<file path="src/rtl/fp32_acc_seq.sv">
// fp32_acc_seq: sequencer in front of a registered FP32 add node.
// Routes operands into the node (ain), feeds the node output back (bin),
// and picks the node operation so its output register accumulates a job.
//
// state | meaning
// ------+--------------------------------------------------------------
// IDLE  | waiting for start; node holds its value
// CLEAR | zero-length job; node output forced to 0 for one cycle
// ACCUM | accepting operands; first one loads, later ones add
// DONE  | node output is the final sum; offered on the result port
module fp32_acc_seq #(
    parameter int LEN_W = 8
) (
    input  logic             clk,
    input  logic             rst_n,
    input  logic             start,
    input  logic [LEN_W-1:0] len,
    output logic             busy,
    input  logic [31:0]      in_data,
    input  logic             in_valid,
    output logic             in_ready,
    output logic [31:0]      add_ain,
    output logic [31:0]      add_bin,
    output logic [2:0]       add_ctrl,
    input  logic [31:0]      add_out,
    output logic [31:0]      res_data,
    output logic             res_valid,
    input  logic             res_ready
);

    typedef enum logic [1:0] {
        S_IDLE  = 2'd0,
        S_CLEAR = 2'd1,
        S_ACCUM = 2'd2,
        S_DONE  = 2'd3
    } state_t;

    localparam logic [2:0]       CTRL_PASS_A = 3'b100;
    localparam logic [2:0]       CTRL_HOLD   = 3'b010;
    localparam logic [2:0]       CTRL_ADD    = 3'b001;
    localparam logic [2:0]       CTRL_ZERO   = 3'b000;
    localparam logic [LEN_W-1:0] CNT_ONE     = {{(LEN_W-1){1'b0}}, 1'b1};
    localparam logic [LEN_W-1:0] CNT_ZERO    = '0;

    state_t           r_state;
    state_t           w_state_nxt;
    logic [LEN_W-1:0] r_cnt;
    logic [LEN_W-1:0] w_cnt_nxt;
    logic             r_first;
    logic             w_first_nxt;
    logic             w_accept;

    // Data paths are pure wiring: operand straight in, node output fed back
    // and exposed as the result. The node register breaks the loop.
    assign add_ain  = in_data;
    assign add_bin  = add_out;
    assign res_data = add_out;
    assign w_accept = (r_state == S_ACCUM) && in_valid;

    // State, remaining count and first-operand flag registers.
    always_ff @(posedge clk) begin
        if (!rst_n) begin
            r_state <= S_IDLE;
            r_cnt   <= CNT_ZERO;
            r_first <= 1'b0;
        end else begin
            r_state <= w_state_nxt;
            r_cnt   <= w_cnt_nxt;
            r_first <= w_first_nxt;
        end
    end

    // Next-state logic and all handshake / node-control outputs.
    always_comb begin
        w_state_nxt = r_state;
        w_cnt_nxt   = r_cnt;
        w_first_nxt = r_first;
        busy        = 1'b1;
        in_ready    = 1'b0;
        res_valid   = 1'b0;
        add_ctrl    = CTRL_HOLD;

        unique case (r_state)
            S_IDLE: begin
                busy = 1'b0;
                if (start) begin
                    if (len != CNT_ZERO) begin
                        w_state_nxt = S_ACCUM;
                        w_cnt_nxt   = len;
                        w_first_nxt = 1'b1;
                    end else begin
                        w_state_nxt = S_CLEAR;
                    end
                end
            end
            S_CLEAR: begin
                add_ctrl    = CTRL_ZERO;
                w_state_nxt = S_DONE;
            end
            S_ACCUM: begin
                in_ready = 1'b1;
                if (w_accept) begin
                    // First operand overwrites whatever the node held, so no
                    // separate clear cycle is needed for non-empty jobs.
                    add_ctrl    = r_first ? CTRL_PASS_A : CTRL_ADD;
                    w_cnt_nxt   = r_cnt - CNT_ONE;
                    w_first_nxt = 1'b0;
                    if (r_cnt == CNT_ONE) begin
                        w_state_nxt = S_DONE;
                    end
                end
            end
            S_DONE: begin
                res_valid = 1'b1;
                if (res_ready) begin
                    w_state_nxt = S_IDLE;
                end
            end
            default: begin
                w_state_nxt = S_IDLE;
            end
        endcase
    end

endmodule

</file>
<file path="config.mk">
export PLATFORM = asap7
export DESIGN_NAME = fp32_acc_seq
export DESIGN_NICKNAME = d
export VERILOG_FILES = /design/src/rtl/fp32_acc_seq.sv
export SDC_FILE = /design/constraint.sdc
export NUM_CORES = 1
export LEC_CHECK = 0
export ABC_CLOCK_PERIOD_IN_PS = 290
export BUFFER_PORTS_ARGS = -buffer_cell BUFx2_ASAP7_75t_R
export CAP_MARGIN = 25
export CORE_MARGIN = 1.5
export CORE_UTILIZATION = 36
export CORNER = TC
export DETAILED_ROUTE_END_ITERATION = 6
export PLACE_DENSITY = 0.83
export SYNTH_ARGS = -nofsm -noshare
export SYNTH_HDL_FRONTEND = slang
export SYNTH_SLANG_ARGS = --single-unit
</file>
<file path="constraint.sdc">
# times in ps, capacitances in fF
create_clock -name clk -period 290 [get_ports clk]
set_input_delay 29 -clock clk [delete_from_list [all_inputs] [get_ports clk]]
set_output_delay 29 -clock clk [all_outputs]
set_load 0.5 [all_outputs]
</file>
==> results of run 1 <==
==> worst paths after layout <==
| path | cells after the start | slack (ps) | to | from |
|---|---|---|---|---|
| worst min-delay path | 3 | 18 | r_state[0]$_SDFFE_PN0P_ | res_ready |
| worst min register to register | 1 | 73 | r_cnt[2]$_SDFFE_PN0P_ | r_cnt[2]$_SDFFE_PN0P_ |
| worst max-delay path | 6 | 21 | add_ctrl[1] | r_state[1]$_SDFFE_PN0P_ |
| worst max register to register | 5 | 44 | r_cnt[5]$_SDFFE_PN0P_ | r_state[1]$_SDFFE_PN0P_ |
==> power breakdown <==
group          switching, W  internal, W
Combinational     0.0000275    0.0000291
Clock             0.0000169    0.0000250
Sequential       0.00000559    0.0000522
==> cell usage in the layout, fill, tap and decap left out, types with 3 or more instances in the layout <==
cell type  Yosys  routed
OR4x1          6       6
OR3x1          3       3
BUFx2        100      21
INVx2          3       3
AND2x2         4       4
AO21x1         5       5
INVx1          9       9
AO32x1         4       4
BUFx3          0       5
OA21x2         5       5
NOR2x1         5       5
OR5x1          3       3
OA211x2        4       4
DFFHQNx1      11       9
AOI21x1        4       4
NAND2x1        3       3
AND3x1         6       6
==> cell usage after synthesis, drive strengths merged, types with 2 or more instances <==
master,n
NAND2,5
AND4,3
OR5,3
AND3,7
AOI211,2
AND5,2
AO221,2
AOI21,4
INV,12
OR3,3
NOR3,3
DFFHQN,11
OA21,5
AO21,5
OA211,4
NOR2,5
AO22,2
AO32,4
OR4,6
AND2,4
BUF,100
==> area by class of cell <==
cell class,count,area (µm²),area share
multi-input cells,73,8.369,0.5276
flip-flops and latches,11,3.237,0.2040
repair buffers,23,1.750,0.1103
well taps,52,1.516,0.09559
inverters,12,0.5686,0.03585
clock buffers,4,0.4228,0.02665
==> logic make-up (layout without fill, tap and decap cells) <==
group                  Yosys count  in the layout  synth area share
and+or+nand+nor                 42             42            0.2333
buffers and inverters          112             39            0.4044
AOI/OAI and AO/OA               31             31            0.1973
DFF                             11             11            0.1650
==> stage by stage <==
| step | power, W | instances | util | hold WS [ps] |
|---|---|---|---|---|
| after floorplan | 0.0001247 | 196 | - | 46.83 |
| final | 0.0001562 | 175 | 0.3100 | 17.53 |
| after CTS | 0.0001554 | 173 | 0.3066 | 16.76 |
| after global placement | 0.0001141 | 168 | 0.2960 | 58.01 |
| after detailed placement | 0.0001145 | 168 | 0.2960 | 58.01 |
| after global routing | 0.0001605 | 175 | 0.3100 | 16.77 |
==> worst reg2reg max path, stage by stage (launching register included) <==
cell and delay, ps:
DFFHQNx2 70, BUFx3 27, BUFx3 26, OA21x2 30, OR5x1 45, AO33x2 43
==> state kept, by name (all words and copies together) (netlist names) <==
signal / count
r_cnt: 8
r_state: 2
r_first: 1
==> routing by layer <==
metal	global-route usage	vias to the layer above	share of wire	wire length, µm
M2	0.07995	589	0.34	113
M7	0	-	0	0
M5	0.01108	44	0.064	21
M6	0.009428	0	0.015	5
M3	0.06509	101	0.44	145
M1	-	433	-	-
M4	0.01738	122	0.14	45
==> timing repair <==
item	in CTS	in global routing
resized for setup	2	0
endpoints found under the setup margin	1	1
hold endpoints to repair	0	0
gates cloned	0	0
setup buffers	1	2
==> summary.txt, run 1 <==
Core Box Area = 51.18 µm²
number of max-cap violations = 0
Post-route DRC = 0
crit path max-delay cell type = DFFHQNx2
final setup TNS = 0 ps
Yosys reg bits = 11
Die ar. = 107.1 µm²
Post-Syn Instances = 196
Num CTS Buffers = 3
outcome = completed
ys async rst share = 0
1st-pass router iterations = 2
Worst Setup Path Type = flip-flop to output port
Setup Skew = 3.546 ps
Top Ports = 179
CTS tree = done
slowest stage delay, CP = 67 ps
Clock Path Buffers = 2
vias after detailed routing = 1289
first-pass GRT wire length = 513 µm
DP Wirelength = 251.9 µm
count of final setup violators = 0
share of the synthesized area in the top cell type = 0.3751
arrival time at the worst endpoint = 240 ps
CP Max Fanout = 10
area of the mapped netlist = 19.44 µm²
cell mode on critical path = INVx2
synthesized area per cell = 0.09916 µm²
Starting Density = 0.3798
Mapped Nets = 273
Worst setup EP type = output port
DR WL/cell = 1.886 µm
sequential-to-total area share from yosys stat = 0.1650
area delta synth->final = -18.38%
CP top delay family = flip-flops
Yosys top cell by area = BUFx2
Hold Fails Final Rpt = 0
# H-tree levels = 1
area post-placement = 15.15 µm²
clock latency on the worst-skew pair = 42 ps
synth unique cells = 30
width of the die = 10.35 µm
vias per cell = 7.366
RSZ-0062 raised after global routing = no
vias in the first global route = 1098
Global Route Usage Sum = 0.03659
fin nets = 201
Antenna Nets Post-Route = 0
routability congestion estimate = 0.4993
Pleak = 11.66 nW
die height = 10.35 µm
Hold Buf Count CTS = 0
clock sinks = 11
clk slew on worst S/H paths = 24 ps
Final min period = 269.0 ps
Yosys Warn Count = 1
Worst VDD drop = 0.001533 V
slew at the pin closest to its max-slew limit = 63.55 ps
Final period util = 0.9276
Port-buffer cells = 18
Iteration-0 DRC Markers = 23
Core Rows = 26
Post-Route WL = 330 µm
dominant cells by area after synthesis = BUFx2 38%, DFFHQNx1 17%, OR4x1 3.2%, AND3x1 2.7%, OA21x2 2.6%
CP cell instances = INVx2 -> NAND2x2 -> INVx2 -> NAND2x1 -> OA21x2 -> BUFx2
proportion of layout cells with a drive suffix above 1 = 0.4309
Filler Cell Count = 242
final instance area = 15.86 µm²
Hold Path Class = input pin to flip-flop
Worst EP required = 261 ps
grt total ovfl = 0
power per cell area = 9844 nW/µm²
final worst setup slack = 21.00 ps
largest net degree at the start of global routing = 17
Slew Limit Fails = 0
Worst slew margin = 0.8014
Place WS = 47.04 ps
Main synth FF type = DFFHQNx1
CTS root buf = BUFx2
startpoint types = flip-flop
Achievable Freq = 3.717 GHz
diodes inserted = 0
Crit path buffers/inverters = 3
Power figures use the tool's default switching activity.
==> run 2, diff against run 1 <==
--- a/config.mk
+++ b/config.mk
@@ -8,6 +8,7 @@
 export ABC_CLOCK_PERIOD_IN_PS = 290
 export BUFFER_PORTS_ARGS = -buffer_cell BUFx2_ASAP7_75t_R
 export CAP_MARGIN = 25
+export CORE_ASPECT_RATIO = 1.75
 export CORE_MARGIN = 1.5
 export CORE_UTILIZATION = 36
 export CORNER = TC
==> summary.txt, run 2 (synthesized netlist as in run 1, its figures left out) <==
outcome = completed
M2 Wirelength = 102 µm (-9.7%)
DP Wirelength = 307.5 µm (+22%)
max reg flops = 8 (unchanged)
Final period util = 0.9409 (+0.01335)
Final Util = 0.3137 (+0.003753)
Clock Path Buffers = 2 (unchanged)
area delta synth->final = -15.98%
Worst Hold Launch = res_ready
Worst EP required = 261 ps (about the same)
Endpoint, Worst Hold = r_state[1]$_SDFFE_PN0P_
clk slew on worst S/H paths = 25 ps (about the same)
Slew Limit Fails = 0 (unchanged)
Starting Density = 0.3734 (-0.006384)
slowest stage delay, CP = 70 ps (+3 ps)
Num CTS Buffers = 3 (unchanged)
largest registers = r_cnt x8, r_state x2, r_first x1
power per cell area = 8953 nW/µm² (-9.1%)
vias per cell = 6.572 (-11%)
arrival time at the worst endpoint = 244 ps (+4 ps)
Global Route Usage Sum = 0.04059 (+0.004006)
startpoint types = flip-flop
Top Ports = 179 (unchanged)
Pleak = 11.57 nW (-0.74%)
largest net degree at the start of global routing = 17 (unchanged)
Hold Fails Final Rpt = 0 (unchanged)
Antenna Nets Post-Route = 0 (unchanged)
Hold Crit Depth = 3 (unchanged)
M4 routed WL = 45 µm (unchanged)
Port-buffer cells = 18 (unchanged)
width of the die = 8.554 µm (-17%)
Iteration-0 DRC Markers = 29 (+26%)
Final min period = 272.9 ps (+3.872 ps)
Crit path buffers/inverters = 3 (unchanged)
diodes inserted = 0 (unchanged)
clock sinks = 11 (unchanged)
Core Box Area = 52.05 µm² (+1.7%)
commonest cells after routing, fill and taps aside = 22 x BUFx2, 10 x DFFHQNx1, 9 x INVx1
Non-Filler Instances = 194 (+11%)
most common cell after layout, fill and taps aside = BUFx2
Post-route DRC = 0 (unchanged)
CP cell instances = INVx2 -> NAND2x2 -> INVx2 -> NAND2x1 -> OA21x2 -> BUFx2
Die ar. = 108.8 µm² (+1.6%)
Core Rows = 35 (+35%)
grt total ovfl = 0 (unchanged)
RR Startpoint = r_cnt[1]$_SDFFE_PN0P_
routability congestion estimate = 0.5075 (+1.6%)
Hold Path Class = input pin to flip-flop
clock latency on the worst-skew pair = 43 ps (about the same)
cells on worst reg2reg path = 4 (-1)
RR Endpoint = r_cnt[6]$_SDFFE_PN0P_
Cells after DPL = 186 (+11%)
CTS root buf = BUFx2
Worst Setup Path Type = flip-flop to output port
Worst setup EP type = output port
Top reg by flops = r_cnt
Worst slew margin = 0.8027 (+0.001303)
proportion of layout cells with a drive suffix above 1 = 0.4274 (-0.003475)
final setup TNS = 0 ps (unchanged)
# H-tree levels = 1 (unchanged)
Place WS = 43.80 ps (-3.237 ps)
Post-Route WL = 392 µm (+19%)
DR WL/cell = 2.021 µm (+7.2%)
Worst VDD drop = 0.001831 V (+19%)
Setup Skew = 3.301 ps (-0.2450 ps)
vias in the first global route = 1173 (+6.8%)
Achievable Freq = 3.665 GHz (-1.4%)
CP Max Fanout = 10 (unchanged)
cell mode on critical path = INVx2
die height = 12.72 µm (+23%)
RSZ-0062 raised after global routing = no
area post-placement = 15.67 µm² (+3.5%)
1st-pass router iterations = 4 (+2)
CTS tree = done
crit path max-delay cell type = DFFHQNx2
FF-to-FF setup slack = 49 ps (+5 ps)
final worst setup slack = 17.13 ps (-3.872 ps)
CP top delay family = flip-flops
number of max-cap violations = 0 (unchanged)
first-pass GRT wire length = 564 µm (+9.9%)
M3 wire length = 183 µm (+26%)
slew at the pin closest to its max-slew limit = 63.13 ps (-0.4168 ps)
final instance area = 16.33 µm² (+2.9%)
fin nets = 202 (+0.50%)
vias after detailed routing = 1275 (-1.1%)
count of final setup violators = 0 (unchanged)
[run 2: metal layers]
metal	share of wire	GRT usage	up-vias
M5	0.15	0.04591	15
M1	-	-	435
M6	0.0026	0.003390	0
M4	0.11	0.01455	124
M7	0	0	-
M2	0.26	0.06153	588
M3	0.47	0.07743	113
[run 2: worst register-to-register path: cells and delay by family (launching register included)]
| kind | cells | stage delay [ps] |
|---|---|---|
| AO/OA/AOI/OAI | 2 | 59 |
| flip-flops | 1 | 74 |
| AND/OR/NAND/NOR | 2 | 107 |
[run 2: where the power goes]
group          internal, W  total (W)  switching, W
Sequential       0.0000521  0.0000581    0.00000600
Clock            0.0000140  0.0000313     0.0000174
Combinational    0.0000291  0.0000567     0.0000276
Total            0.0000953   0.000146     0.0000509
[run 2: timing repair]
action | 4_1_cts | 5_1_grt
setup endpoints to repair | 1 | 1
hold buffers | 0 | 0
gates resized for setup | 1 | 0
hold endpoints to repair | 0 | 0
setup buffers | 0 | 4
[run 2: worst max path at each step]
stage                                       start  slack [ps]                     to  cells after the start
after global placement    r_state[1]$_SDFFE_PN0P_          46  r_cnt[5]$_SDFFE_PN0P_                      4
after CTS                 r_state[0]$_SDFFE_PN0P_           6            add_ctrl[1]                      6
after global routing      r_state[0]$_SDFFE_PN0P_           9            add_ctrl[1]                      6
after floorplan           r_state[1]$_SDFFE_PN0P_          62  r_cnt[5]$_SDFFE_PN0P_                      4
after detailed placement  r_state[1]$_SDFFE_PN0P_          44  r_cnt[5]$_SDFFE_PN0P_                      4
final                     r_state[1]$_SDFFE_PN0P_          17            add_ctrl[1]                      6
[run 2: cell type report]
cell class	count	area [µm²]
Clock buffer	4	0.2916
Multi-Input combinational cell	73	8.369
Inverter	12	0.5686
Timing Repair Buffer	24	1.837
Sequential cell	11	3.222
Tap cell	70	2.041
Fill cell	249	35.72
[run 2: stage by stage]
step                      total power [W]  hold WS (ps)
after floorplan                 0.0001247         46.83
after global placement          0.0001145         58.01
after detailed placement        0.0001147         58.01
after CTS                       0.0001439         20.65
after global routing            0.0001497         20.16
final                           0.0001462         20.46
